$ cat src/rtl/cpld_rx_if.sv
// -----------------------------------------------------------------------------
// cpld_rx_if
// Groups the FPGA-to-CPLD LED/7-segment link pins and the display-side results
// of the CPLD receiver.
//   cpld_clk, cpld_ld, cpld_mosi : serial link (driven by the FPGA side)
//   led[7:0]                     : discrete LED drive, active-high
//   seg[7:0]                     : segment drive, low = segment lit, bit 7 = dp
//   dig_en[1:0]                  : one-hot digit enable
//   frame_ok                     : one-cycle pulse per committed frame
//   frame_err                    : sticky bad-length frame flag
// Modports: master = link driver / display consumer, slave = receiver.
// -----------------------------------------------------------------------------
interface cpld_rx_if;
   logic       cpld_clk;
   logic       cpld_ld;
   logic       cpld_mosi;
   logic [7:0] led;
   logic [7:0] seg;
   logic [1:0] dig_en;
   logic       frame_ok;
   logic       frame_err;

   modport master (
      output cpld_clk, cpld_ld, cpld_mosi,
      input  led, seg, dig_en, frame_ok, frame_err
   );

   modport slave (
      input  cpld_clk, cpld_ld, cpld_mosi,
      output led, seg, dig_en, frame_ok, frame_err
   );
endinterface

$ cat src/rtl/cpld_rx.sv
// -----------------------------------------------------------------------------
// cpld_rx
// CPLD-side receiver for the FPGA-to-CPLD LED/7-segment serial link. The three
// asynchronous link inputs are oversampled on clk, 16-bit LSB-first frames are
// assembled, and every good frame is committed to the LED outputs, the
// segment pattern and the alternating digit enable.
// Ports:
//   clk   : system clock, rising edge
//   rstn  : synchronous active-low reset
//   link  : cpld_rx_if.slave (link pins in, display outputs out)
// Parameter:
//   SYNC_STAGES : synchronizer depth per link input (>= 2)
// -----------------------------------------------------------------------------
module cpld_rx #(
   parameter int SYNC_STAGES = 2
) (
   input  logic   clk,
   input  logic   rstn,
   cpld_rx_if.slave link
);

   typedef enum logic [0:0] {
      WAIT_SYNC = 1'b0,
      RUN       = 1'b1
   } state_t;

   // Synchronizer chains and edge-detect history flops
   logic [SYNC_STAGES-1:0] clk_sync_q;
   logic [SYNC_STAGES-1:0] ld_sync_q;
   logic [SYNC_STAGES-1:0] mosi_sync_q;
   logic                   clk_hist_q;
   logic                   ld_hist_q;

   // Frame assembly and output state
   state_t      state_q,     state_d;
   logic [15:0] sr_q,        sr_d;
   logic [4:0]  bitcnt_q,    bitcnt_d;
   logic        next_dig_q,  next_dig_d;
   logic [7:0]  led_q,       led_d;
   logic [7:0]  seg_q,       seg_d;
   logic [1:0]  dig_en_q,    dig_en_d;
   logic        frame_ok_q,  frame_ok_d;
   logic        frame_err_q, frame_err_d;

   // Combinational helpers
   logic        clk_s;
   logic        ld_s;
   logic        mosi_s;
   logic        rise_s;
   logic        ld_fall_s;
   logic [4:0]  bitcnt_inc_s;
   logic [4:0]  count_now_s;
   logic [15:0] sr_now_s;

   // Synchronizer chains plus one history flop per edge-detected input
   always_ff @(posedge clk) begin
      if (!rstn) begin
         clk_sync_q  <= '0;
         ld_sync_q   <= '0;
         mosi_sync_q <= '0;
         clk_hist_q  <= 1'b0;
         ld_hist_q   <= 1'b0;
      end else begin
         clk_sync_q  <= {clk_sync_q[SYNC_STAGES-2:0],  link.cpld_clk};
         ld_sync_q   <= {ld_sync_q[SYNC_STAGES-2:0],   link.cpld_ld};
         mosi_sync_q <= {mosi_sync_q[SYNC_STAGES-2:0], link.cpld_mosi};
         clk_hist_q  <= clk_sync_q[SYNC_STAGES-1];
         ld_hist_q   <= ld_sync_q[SYNC_STAGES-1];
      end
   end

   assign clk_s     = clk_sync_q[SYNC_STAGES-1];
   assign ld_s      = ld_sync_q[SYNC_STAGES-1];
   assign mosi_s    = mosi_sync_q[SYNC_STAGES-1];
   assign rise_s    = clk_s & ~clk_hist_q;
   assign ld_fall_s = ld_hist_q & ~ld_s;

   assign bitcnt_inc_s = (bitcnt_q == 5'd31) ? 5'd31 : (bitcnt_q + 5'd1);

   // Shift/count values including a bit arriving in this same cycle, so a
   // serial-clock rise coinciding with the frame end still belongs to the frame.
   assign count_now_s = rise_s ? bitcnt_inc_s : bitcnt_q;
   assign sr_now_s    = rise_s ? {mosi_s, sr_q[15:1]} : sr_q;

   // State and output registers
   always_ff @(posedge clk) begin
      if (!rstn) begin
         state_q     <= WAIT_SYNC;
         sr_q        <= 16'h0000;
         bitcnt_q    <= 5'd0;
         next_dig_q  <= 1'b0;
         led_q       <= 8'h00;
         seg_q       <= 8'hFF;
         dig_en_q    <= 2'b00;
         frame_ok_q  <= 1'b0;
         frame_err_q <= 1'b0;
      end else begin
         state_q     <= state_d;
         sr_q        <= sr_d;
         bitcnt_q    <= bitcnt_d;
         next_dig_q  <= next_dig_d;
         led_q       <= led_d;
         seg_q       <= seg_d;
         dig_en_q    <= dig_en_d;
         frame_ok_q  <= frame_ok_d;
         frame_err_q <= frame_err_d;
      end
   end

   // Next-state logic: shifting/counting always runs; frame end decides commit
   always_comb begin
      state_d     = state_q;
      sr_d        = sr_now_s;
      bitcnt_d    = count_now_s;
      next_dig_d  = next_dig_q;
      led_d       = led_q;
      seg_d       = seg_q;
      dig_en_d    = dig_en_q;
      frame_ok_d  = 1'b0;
      frame_err_d = frame_err_q;

      if (ld_fall_s) begin
         bitcnt_d = 5'd0;
         case (state_q)
            // First frame end after reset only aligns to the link
            WAIT_SYNC: begin
               state_d = RUN;
            end
            RUN: begin
               if (count_now_s == 5'd16) begin
                  led_d      = sr_now_s[7:0];
                  seg_d      = sr_now_s[15:8];
                  dig_en_d   = next_dig_q ? 2'b10 : 2'b01;
                  next_dig_d = ~next_dig_q;
                  frame_ok_d = 1'b1;
               end else begin
                  frame_err_d = 1'b1;
               end
            end
            default: begin
               state_d = WAIT_SYNC;
            end
         endcase
      end else begin
         state_d = state_q;
      end
   end

   assign link.led       = led_q;
   assign link.seg       = seg_q;
   assign link.dig_en    = dig_en_q;
   assign link.frame_ok  = frame_ok_q;
   assign link.frame_err = frame_err_q;

endmodule

$ cat src/flat_wrapper.sv
// flat-port wrapper written by rule: the top's interface ports become plain ports
module cpld_rx_flat 
#(
   parameter int SYNC_STAGES = 2
)
  (clk, rstn, link_cpld_clk, link_cpld_ld, link_cpld_mosi, link_led, link_seg, link_dig_en, link_frame_ok, link_frame_err);
  cpld_rx_if link_i ();
  input  logic clk;
  input  logic rstn;
  input wire logic [$bits(link_i.cpld_clk)-1:0] link_cpld_clk;
  input wire logic [$bits(link_i.cpld_ld)-1:0] link_cpld_ld;
  input wire logic [$bits(link_i.cpld_mosi)-1:0] link_cpld_mosi;
  output wire logic [$bits(link_i.led)-1:0] link_led;
  output wire logic [$bits(link_i.seg)-1:0] link_seg;
  output wire logic [$bits(link_i.dig_en)-1:0] link_dig_en;
  output wire logic [$bits(link_i.frame_ok)-1:0] link_frame_ok;
  output wire logic [$bits(link_i.frame_err)-1:0] link_frame_err;
  assign link_i.cpld_clk = link_cpld_clk;
  assign link_i.cpld_ld = link_cpld_ld;
  assign link_i.cpld_mosi = link_cpld_mosi;
  assign link_led = link_i.led;
  assign link_seg = link_i.seg;
  assign link_dig_en = link_i.dig_en;
  assign link_frame_ok = link_i.frame_ok;
  assign link_frame_err = link_i.frame_err;
  cpld_rx #(.SYNC_STAGES(SYNC_STAGES)) u_core (.clk(clk), .rstn(rstn), .link(link_i));
endmodule
$ cat config.mk
export PLATFORM = ihp-sg13g2
export DESIGN_NAME = cpld_rx_flat
export DESIGN_NICKNAME = d
export VERILOG_FILES = /design/src/rtl/cpld_rx_if.sv /design/src/rtl/cpld_rx.sv /design/src/flat_wrapper.sv
export SDC_FILE = /design/constraint.sdc
export NUM_CORES = 1
export LEC_CHECK = 0
export BUFFER_PORTS_ARGS = -buffer_cell sg13g2_buf_2
export CORE_ASPECT_RATIO = 0.6
export CORE_MARGIN = 22
export CORE_UTILIZATION = 56
export CTS_BUF_LIST = sg13g2_buf_4 sg13g2_buf_8
export DETAILED_ROUTE_END_ITERATION = 8
export PLACE_DENSITY = 0.82
export SETUP_SLACK_MARGIN = 0.5
export SLEW_MARGIN = 20
export SYNTH_ARGS = -nofsm -noshare
export SYNTH_HDL_FRONTEND = slang
export SYNTH_SLANG_ARGS = --single-unit
export TNS_END_PERCENT = 20
$ cat constraint.sdc
create_clock -name clk -period 2.27 [get_ports clk]
set_input_delay 0.3405 -clock clk [delete_from_list [all_inputs] [get_ports clk]]
set_output_delay 0.3405 -clock clk [all_outputs]
set_load 0.02 [all_outputs]
; After elaboration in Yosys (flattened, before gate mapping)
; Index checks and enable logic that the tools add are counted.
[totals]
wordCells = 33
input_bits = 5
reg_bits = 51
out_inout_bits = 20
[op_classes]
n_reduce_logical = 4
eq_ne = 2
bitwise = 7
addsub = 1
mux = 5
[ops]
columns = op, n
row1 = 2-to-1 mux 16 bit, 1
row2 = "equality test 5 bit, second input constant", 2
row3 = 2-to-1 mux 5 bit, 2
row4 = AND reduction 3 bit, 3
row5 = "adder 5 x 1 -> 5 bit, second input constant", 1
row6 = NOT 1 bit, 5
row7 = AND 1 bit, 2
row8 = 2-to-1 mux 2 bit, 1
row9 = OR reduction 2 bit, 1
row10 = 2-to-1 mux 1 bit, 1

; Longest topological paths before layout
; Gate-level depths: netlist (run 1).
[logic_depth]
ltp_word = 6
ltp_mapped = 7
mapped_depth_nobuf = 4

; Least setup slack after synthesis (run 1)
; Ideal clock, no wire load.
[synth_timing]
kind = reg2reg
from = reg u_core.bitcnt_q[0]
to = reg u_core.seg_q[2], in the netlist u_core.link.seg[2]
required_ps = 2152
path_buffers = 2
t_arrival_ps = 922
setup_ps = 118
period_less_slack_ps = 1040
stages_incl_launch_ff = 7
slack_ps = 1230
cell_sequence = dfrbpq_1 > nand3_1 > or4_1 > a21o_1 > buf_8 > buf_16 > mux2_1
[synth_between]
elab_chain_cells = 5
elab_cells_between_ends = 6
classes_between = add/sub: 1 / eq/ne: 2 / mux: 2 / reduce/logical: 1
[synth_lines]
columns = element, line
row1 = "start, declared", cpld_rx.sv:37  ; logic [4:0] bitcnt_q, bitcnt_d;
row2 = "start signal, assigned", cpld_rx.sv:100  ; bitcnt_q <= bitcnt_d;
row3 = adder 5 x 1 -> 5 bit / equality test 5 bit (equally long branches), cpld_rx.sv:78  ; assign bitcnt_inc_s = (bitcnt_q == 5'd31) ? 5'd31 : (bitcnt_q + 5'd1);
row4 = 2-to-1 mux 5 bit, cpld_rx.sv:78
row5 = 2-to-1 mux 5 bit *, cpld_rx.sv:82  ; assign count_now_s = rise_s ? bitcnt_inc_s : bitcnt_q;
row6 = equality test 5 bit *, cpld_rx.sv:130  ; if (count_now_s == 5'd16) begin
row7 = AND reduction 3 bit (no line) *, -
row8 = "end signal, assigned", cpld_rx.sv:103  ; seg_q <= seg_d;
row9 = "end, declared", cpld_rx.sv:40  ; logic [7:0] seg_q, seg_d;
; Mark *: on every way between the ends. The rest lies on a longest branch, timed or not.
; A chain may end at the register's enable or synchronous reset.

; Worst setup path after layout (run 1)
[layout_timing]
from = reg u_core.bitcnt_q[0]
to = reg u_core.led_q[6], in the netlist u_core.link.led[6]
[layout_between]
elab_chain_cells = 5
elab_cells_between_ends = 6
classes_between = add/sub: 1 / eq/ne: 2 / mux: 2 / reduce/logical: 1
[layout_lines]
columns = element, line
row1 = adder 5 x 1 -> 5 bit / equality test 5 bit (equally long branches), cpld_rx.sv:78
row2 = 2-to-1 mux 5 bit, cpld_rx.sv:78
row3 = 2-to-1 mux 5 bit *, cpld_rx.sv:82
row4 = equality test 5 bit *, cpld_rx.sv:130
row5 = AND reduction 3 bit (no line) *, -
row6 = "end signal, assigned", cpld_rx.sv:102  ; led_q <= led_d;
row7 = "end, declared", cpld_rx.sv:39  ; logic [7:0] led_q, led_d;
; Marked as above.

==> out/metrics.yaml, run 1 <==
fp.dieW_um: 153
hp-class: "reg -> reg"
crit_arrival_ns: 1.45
status: "complete, no violations"
io_buffers: 24
finalMaxSlewViolations: 0
min_period_ns: 1.34
yosys_warnings: 1
pwr-share-clk: 0.219
cp_num_buf_inv: 1
wl_um: 5530
reg2reg_from: "u_core.bitcnt_q[0]"
vias_per_cell: 4.93
critPathKind: "reg -> reg"
worst_setup_path_end_kind: "flop"
rsz0062_at_grt: "false"
start_kind: "flop"
cp_data_required_time_ns: 2.38
hpwl_um: 4290
p_leak_nw: 164
root_buffer: "buf_4"
cp_max_fo: 8
ir_drop_uv: 2270
overflow: 0
grt_pass1_vias: 1528
antenna_found_initial: 0
nets: 288
drt_iter0_drc: 44
cpMaxStageDelayCell: "a21o_1"
ys_types: 25
start_util: 0.572
detail_route.wl_per_cell_um: 19.3
finClkSkew_ns: 0.00622
cts_setup_buffers: 0
fin_total_pwr_mw: 1.55
tns_ns: 0
yosysTopAreaCell: "dfrbpq_1"
synth_top_flop_cell: "dfrbpq_1"
clockBufferDepth: 2
dieHeight_um: 110
gp_congestion: 0.499
pre_cts_ws_ns: 0.950
track_usage: 0.0490
cts_sinks: 50
finalHoldViolations: 0
fp.coreArea_mm2: 0.00700
power_switching_mw: 0.215
slowest_delay_ns: 0.26
path_clk_slew_ns: 0.05
ios: 25
synth_top_area_share: 0.611
syn_area_mm2: 0.00401
yosys-top-cells-area: "dfrbpq_1, mux2_1, and2_1, nand2_1, mux2_2"
yosysSeqAreaShare: 0.611
hp-start: "u_core.clk_sync_q[0]"
postRouteAntennaNets: 0
maxCapViolations: 0
ys_ff_latch: 50
p_int_mw: 1.34
n_antenna_cell: 0
cts_max_level: 3
crit_family: "simple AND/OR/NAND/NOR gates"
avgSynthCellArea_um2: 20.3
slew_headroom: 0.903
place_inst: 272
grt_max_degree: 9
num_rows: 17
drive_above_1_share: 0.153
taps: 0
comb_power_share: 0.024
post-route-drc-count: 0
finalSetupViolations: 0
seqPwrFrac: 0.757
grt_first_pass_wirelength_um: 9140
fillerInstances: 351
drtPass1Iterations: 4
die_area_mm2: 0.0168
cts_tree: "done"
drv_fanout: 0
path_cells: "nand3_1 > or4_1 > a21o_1 > buf_1 > mux2_2"
max_freq_mhz: 746
critPathLaunch: "u_core.bitcnt_q[0]"
cts_resized: 0
area_growth_pct: 16.9
ctsHoldBuffers: 0
mostFrequentLayoutCells: "dfrbpq_1, tiehi, nand2_1"
power_density_mw_per_mm2: 332
syn_inst: 197
worst_pin_slew_ns: 0.243
cts_made_buffers: 9
fin_cells: 287
vias: 1414
clock_latency_ns: 0.23
post-route-period-util: 0.590
setup_ws_ns: 0.930
swShare: 0.138
## synthesized netlist by cell type, types with 2 or more instances
library cell  count
dfrbpq_1         50
nand2_1          25
and2_1           23
a21oi_1          17
mux2_1           14
mux2_2            9
nand2b_1          9
nand3_1           8
buf_1             7
nor2_1            7
inv_1             6
or2_1             4
nand4_1           3
buf_8             2
nor2b_1           2
o21ai_1           2
## per-layer routing
layer | part of all wire | wire (um) | vias up | track usage
Metal2 | 0.52 | 2900 | 589 | 0.117
Metal5 | 0 | 0 | - | 0
Metal1 | - | - | 817 | -
Metal4 | 0.0058 | 32 | 0 | 0
Metal3 | 0.47 | 2600 | 8 | 0.0828
## worst reg2reg max path: stages, from the launching register on
cell	delay [ns]
dfrbpq_1	0.23
nand3_1	0.12
or4_1	0.21
a21o_1	0.26
buf_1	0.22
mux2_2	0.18
## registers in the layout (all words and copies together), names as in the netlist
| register | flops |
|---|---|
| u_core.ld_sync_q | 2 |
| u_core.state_q | 1 |
| u_core.clk_hist_q | 1 |
| u_core.link.frame_ok | 1 |
| u_core.sr_q | 16 |
| u_core.ld_hist_q | 1 |
| u_core.clk_sync_q | 2 |
| u_core.mosi_sync_q | 2 |
| u_core.link.dig_en | 2 |
| u_core.bitcnt_q | 5 |
| u_core.link.seg | 8 |
| u_core.link.led | 8 |
| u_core.link.frame_err | 1 |
## kinds of logic (layout without fill, tap and decap cells)
| kind of cell | count (synthesis) | after routing | synth area share |
|---|---|---|---|
| and+or+nand+nor | 86 | 86 | 0.187 |
| DFF | 50 | 50 | 0.611 |
| muxes | 23 | 23 | 0.108 |
| AOI/OAI and AO/OA | 20 | 20 | 0.0462 |
| buffers and inverters | 17 | 58 | 0.0462 |
| other | 1 | 50 | 0.00181 |
## final timing paths
| path | to | slack [ns] | cells past startpoint |
|---|---|---|---|
| worst max-delay path | u_core.link.led[6] | 0.93 | 5 |
| worst min-delay path | u_core.clk_sync_q[1] | 0.26 | 1 |
| worst max register to register | u_core.link.led[6] | 0.93 | 5 |
| worst min register to register | u_core.clk_sync_q[1] | 0.26 | 1 |
## cell type report
cell class / instances / area (um2) / area share
Timing Repair Buffer: 37 / 312 / 0.0666
Clock buffer: 9 / 131 / 0.0279
Clock inverter: 6 / 32.7 / 0.00697
Sequential cell: 50 / 2450 / 0.523
Tie cell: 50 / 363 / 0.0774
Inverter: 6 / 32.7 / 0.00697
Multi-Input combinational cell: 129 / 1370 / 0.292
## per-stage QoR
step / util / area (um2) / hold slack, ns
global route: 0.669 / 4690 / 0.235
CTS: 0.669 / 4690 / 0.251
detailed placement: 0.646 / 4520 / 0.253
floorplan: - / 4360 / 0.249
global placement: 0.646 / 4520 / 0.251
finish: 0.669 / 4690 / 0.261
## power by group through the flow
stage	registers, mW	clock network [mW]	logic [mW]
after floorplan	1.19	0	0.0289
after global placement	1.19	0	0.0359
after detailed placement	1.19	0	0.0366
after CTS	1.18	0.351	0.0368
after global routing	1.18	0.377	0.0439
final	1.18	0.340	0.0376
Note: power is estimated with default switching activity, not from simulation.
==> inputs of run 2 (changes only) <==
- CORE_UTILIZATION: 56 -> 53
- clock period: 2.27 -> 1.2 ns (I/O delays scaled with it)
==> out/metrics.yaml, run 2 (synthesized netlist as in run 1, its figures left out) <==
hp-class: "in -> reg"
drt_iter0_drc: 53
vias_per_cell: 5.03
ir_drop_uv: 4820
wl_metal2_um: 3110
worst_pin_slew_ns: 0.152
ios: 25
area_growth_pct: 24.0
nets: 313
metal4WireLength_um: 165
tns_ns: 0
cts_made_buffers: 9
grt_max_degree: 9
finalMaxSlewViolations: 0
start_kind: "flop"
place_inst: 279
grt_pass1_vias: 1645
start_util: 0.558
crit_arrival_ns: 1.20
post-route-period-util: 0.902
largest_register: "u_core.sr_q"
cts_max_level: 3
die_area_mm2: 0.0174
min_period_ns: 1.08
drive_above_1_share: 0.196
post-route-util: 0.691
placement.cell_area_mm2: 0.00460
track_usage: 0.0496
dieHeight_um: 111
clockBufferDepth: 2
setup_ws_ns: 0.117
clock_latency_ns: 0.23
fin_cells: 312
metal3_length_um: 2780
hold_ws_ns: 0.0966
pre_cts_ws_ns: 0.0309
fin_area_mm2: 0.00497
io_buffers: 24
postRouteAntennaNets: 0
maxCapViolations: 0
reg2reg_from: "u_core.bitcnt_q[0]"
critPathKind: "reg -> reg"
reg2reg_to: "u_core.link.seg[1]"
power_density_mw_per_mm2: 596
hold_end: "u_core.clk_sync_q[0]"
finClkSkew_ns: 0.00434
detail_route.wl_per_cell_um: 19.4
cp_data_required_time_ns: 1.32
wl_um: 6060
cts_sinks: 50
taps: 0
fillerInstances: 336
cts_tree: "done"
p_leak_nw: 166
rr_worst_depth: 5
fp.coreArea_mm2: 0.00719
hpwl_um: 4520
cp_max_fo: 5
gp_congestion: 0.490
largest_reg_flops: 16
drv_fanout: 0
path_clk_slew_ns: 0.05
root_buffer: "buf_4"
overflow: 0
regToRegSetupSlack_ns: 0.12
finalSetupViolations: 0
min_path_cells: 2
fp.dieW_um: 156
hp-start: "link_cpld_clk"
drtPass1Iterations: 4
grt_first_pass_wirelength_um: 9530
vias: 1568
slew_headroom: 0.939
num_rows: 17
rsz0062_at_grt: "true"
worst_setup_path_end_kind: "flop"
max_freq_mhz: 924
final_common_cell: "tiehi"
status: "complete, no violations"
post-route-drc-count: 0
n_antenna_cell: 0
mostFrequentLayoutCells: "tiehi, dfrbpq_1, buf_1"
antenna_found_initial: 0
finalHoldViolations: 0
fin_total_pwr_mw: 2.96
==> run 2: cell types whose count changed in the layout (fill, tap and decap cells not counted), sizes merged <==
cell  previous run  this run
buf             46        71
==> run 2: worst max-delay path: stages (launching register included) <==
cell      delay (ns)
dfrbpq_2        0.20
nand3_1         0.11
or4_1           0.22
a21o_2          0.18
buf_4           0.11
mux2_2          0.14
==> run 2: worst max path at each step <==
stage                        from  cells after the start            endpoint  slack [ns]
2_1_floorplan   u_core.clk_hist_q                      6  u_core.link.seg[2]        0.16
3_3_place_gp   u_core.bitcnt_q[2]                      5  u_core.link.seg[4]         0.1
3_5_place_dp   u_core.bitcnt_q[4]                      5  u_core.link.seg[6]        0.03
4_1_cts        u_core.bitcnt_q[2]                      5  u_core.link.led[3]        0.16
5_1_grt        u_core.bitcnt_q[0]                      5  u_core.link.seg[1]         0.1
6_report       u_core.bitcnt_q[0]                      5  u_core.link.seg[1]        0.12
==> run 2: what timing repair did <==
item | in CTS | in global routing
resized for setup | 18 | 1
cloned | 0 | 0
setup buffers | 11 | 7
hold endpoints to repair | 0 | 0
pin swaps | 4 | 5
hold buffers | 0 | 0
setup endpoints to repair | 60 | 66
==> run 2: cell type report <==
class / instances / area, um2 / area share
tie: 50 / 363 / 0.0730
clock inverter: 6 / 32.7 / 0.00657
multi-input combinational: 129 / 1370 / 0.276
timing repair buffer: 62 / 579 / 0.116
inverter: 6 / 32.7 / 0.00657
clock buffer: 9 / 131 / 0.0263
sequential: 50 / 2460 / 0.495
==> run 2: power by group <==
part / internal, mW / total [mW] / switching (mW)
Combinational: 0.0317 / 0.0875 / 0.0557
Clock: 0.291 / 0.644 / 0.353
Sequential: 2.22 / 2.23 / 0.00416
Total: 2.55 / 2.96 / 0.413
==> run 2: layer usage <==
layer,GRT usage,vias to the layer above,part of all wire
Metal1,-,867,-
Metal2,0.118,671,0.51
Metal3,0.0840,28,0.46
Metal4,0,2,0.027
Metal5,0,-,0.00099
==> inputs of run 3 (changes only) <==
- PLACE_DENSITY: 0.82 -> 0.76
- TNS_END_PERCENT: 20 -> unset
==> out/metrics.yaml, run 3 (synthesized netlist as in run 1, its figures left out) <==
worst_setup_path_end_kind: "flop"
grt_pass1_vias: 1614
area_growth_pct: 39.7
slowest_delay_ns: 0.22
slew_headroom: 0.915
cts_max_level: 3
hpwl_um: 4280
crit_family: "simple AND/OR/NAND/NOR gates"
start_kind: "flop"
clockBufferDepth: 2
n_antenna_cell: 0
grt_max_degree: 9
maxCapViolations: 0
multiInputGateArea_mm2: 0.00149
cts_tree: "done"
status: "complete, no violations"
cp_max_fo: 4
seq_area_mm2: 0.00249
vias_per_cell: 4.77
hp-start: "link_cpld_mosi"
gp_congestion: 0.484
antenna_found_initial: 0
p_leak_nw: 146
num_rows: 17
overflow: 0
swShare: 0.142
drive_above_1_share: 0.348
largest_reg_flops: 16
finalMaxSlewViolations: 0
critPathKind: "reg -> reg"
rsz0062_at_grt: "true"
io_buffers: 24
hold_ws_ns: 0.0928
min_period_ns: 1.06
power_switching_mw: 0.426
path_cells: "nand3_1 > or4_1 > a21o_2 > buf_2 > mux2_2"
pre_cts_ws_ns: 0.0500
worst_pin_slew_ns: 0.212
critPathLaunch: "u_core.bitcnt_q[2]"
drt_iter0_drc: 43
postRouteAntennaNets: 0
clock_latency_ns: 0.24
post-route-drc-count: 0
vias: 1551
seqPwrFrac: 0.746
finClkSkew_ns: 0.00797
finalHoldViolations: 0
cpMaxStageDelayCell: "or4_1"
max_freq_mhz: 942
comb_power_share: 0.037
grt_first_pass_wirelength_um: 9680
drtPass1Iterations: 4
reg2reg_from: "u_core.bitcnt_q[2]"
wl_um: 6410
p_int_mw: 2.57
cp_num_buf_inv: 1
detail_route.wl_per_cell_um: 19.7
post-route-period-util: 0.885
final_common_cell: "tiehi"
cp_data_required_time_ns: 1.32
ir_drop_uv: 7630
hp-class: "in -> reg"
ios: 25
largest_register: "u_core.sr_q"
taps: 0
root_buffer: "buf_4"
dieHeight_um: 111
tns_ns: 0
fp.dieW_um: 156
nets: 326
fillerInstances: 282
drv_fanout: 0
power_density_mw_per_mm2: 534
cts_made_buffers: 9
fp.coreArea_mm2: 0.00719
crit_arrival_ns: 1.18
setup_ws_ns: 0.138
pwr-share-clk: 0.217
cts_sinks: 50
mostFrequentLayoutCells: "tiehi, buf_1, dfrbpq_1"
start_util: 0.558
path_clk_slew_ns: 0.05
die_area_mm2: 0.0174
finalSetupViolations: 0
track_usage: 0.0514
run 3: cell count changes in the layout (fill, tap and decap cells not counted), sizes merged:
cell	before	now
buf	71	84
run 3: repair_timing:
item / 4_1_cts / 5_1_grt
endpoints found under the setup margin: 61 / 62
resized for setup: 70 / 15
hold buffers: 0 / 0
pin swaps: 10 / 6
cloned: 0 / 0
setup buffers: 21 / 8
run 3: area by class of cell:
cell class / count / share of cell area
clock buffer: 9 / 0.0233
timing repair buffer: 75 / 0.189
multi-input combinational: 129 / 0.266
tie: 50 / 0.0648
inverter: 6 / 0.00615
sequential: 50 / 0.445
clock inverter: 6 / 0.00583
run 3: stage by stage:
step                cell area (um2)  utilization  instances  total power [mW]
floorplan                      4450            -        246              2.32
global placement               4650        0.648        281              2.33
detailed placement             4650        0.648        281              2.33
CTS                            5450        0.758        317              3.00
global route                   5600        0.779        325              3.09
finish                         5600        0.779        325              2.99
run 3: worst paths after layout:
kind	endpoint	slack, ns	cells after the start
worst min-delay path	u_core.mosi_sync_q[0]	0.09	2
worst min register to register	u_core.clk_sync_q[1]	0.26	1
worst max register to register	u_core.link.seg[1]	0.14	5
worst max-delay path	u_core.link.seg[1]	0.14	5
run 3: power by group through the flow:
stage                     clock network, mW  registers, mW  logic, mW
after floorplan                           0           2.26     0.0620
after global placement                    0           2.26     0.0756
after detailed placement                  0           2.26     0.0764
after CTS                             0.668           2.23     0.0995
after global routing                  0.734           2.23      0.123
final                                 0.649           2.23      0.112
run 3: worst reg2reg max path, delay by kind of cell, from the launching register on:
kind | cells | stage delay [ns]
buf+inv | 1 | 0.11
flops | 1 | 0.20
simple gates | 2 | 0.32
compound gates | 1 | 0.18
mux | 1 | 0.14
run 3: layer usage:
layer,vias to the layer above,track usage,part of all wire,wire length [um]
Metal5,-,0,0.0016,10
Metal1,893,-,-,-
Metal2,633,0.125,0.56,3570
Metal3,23,0.0850,0.43,2760
Metal4,2,0,0.011,71
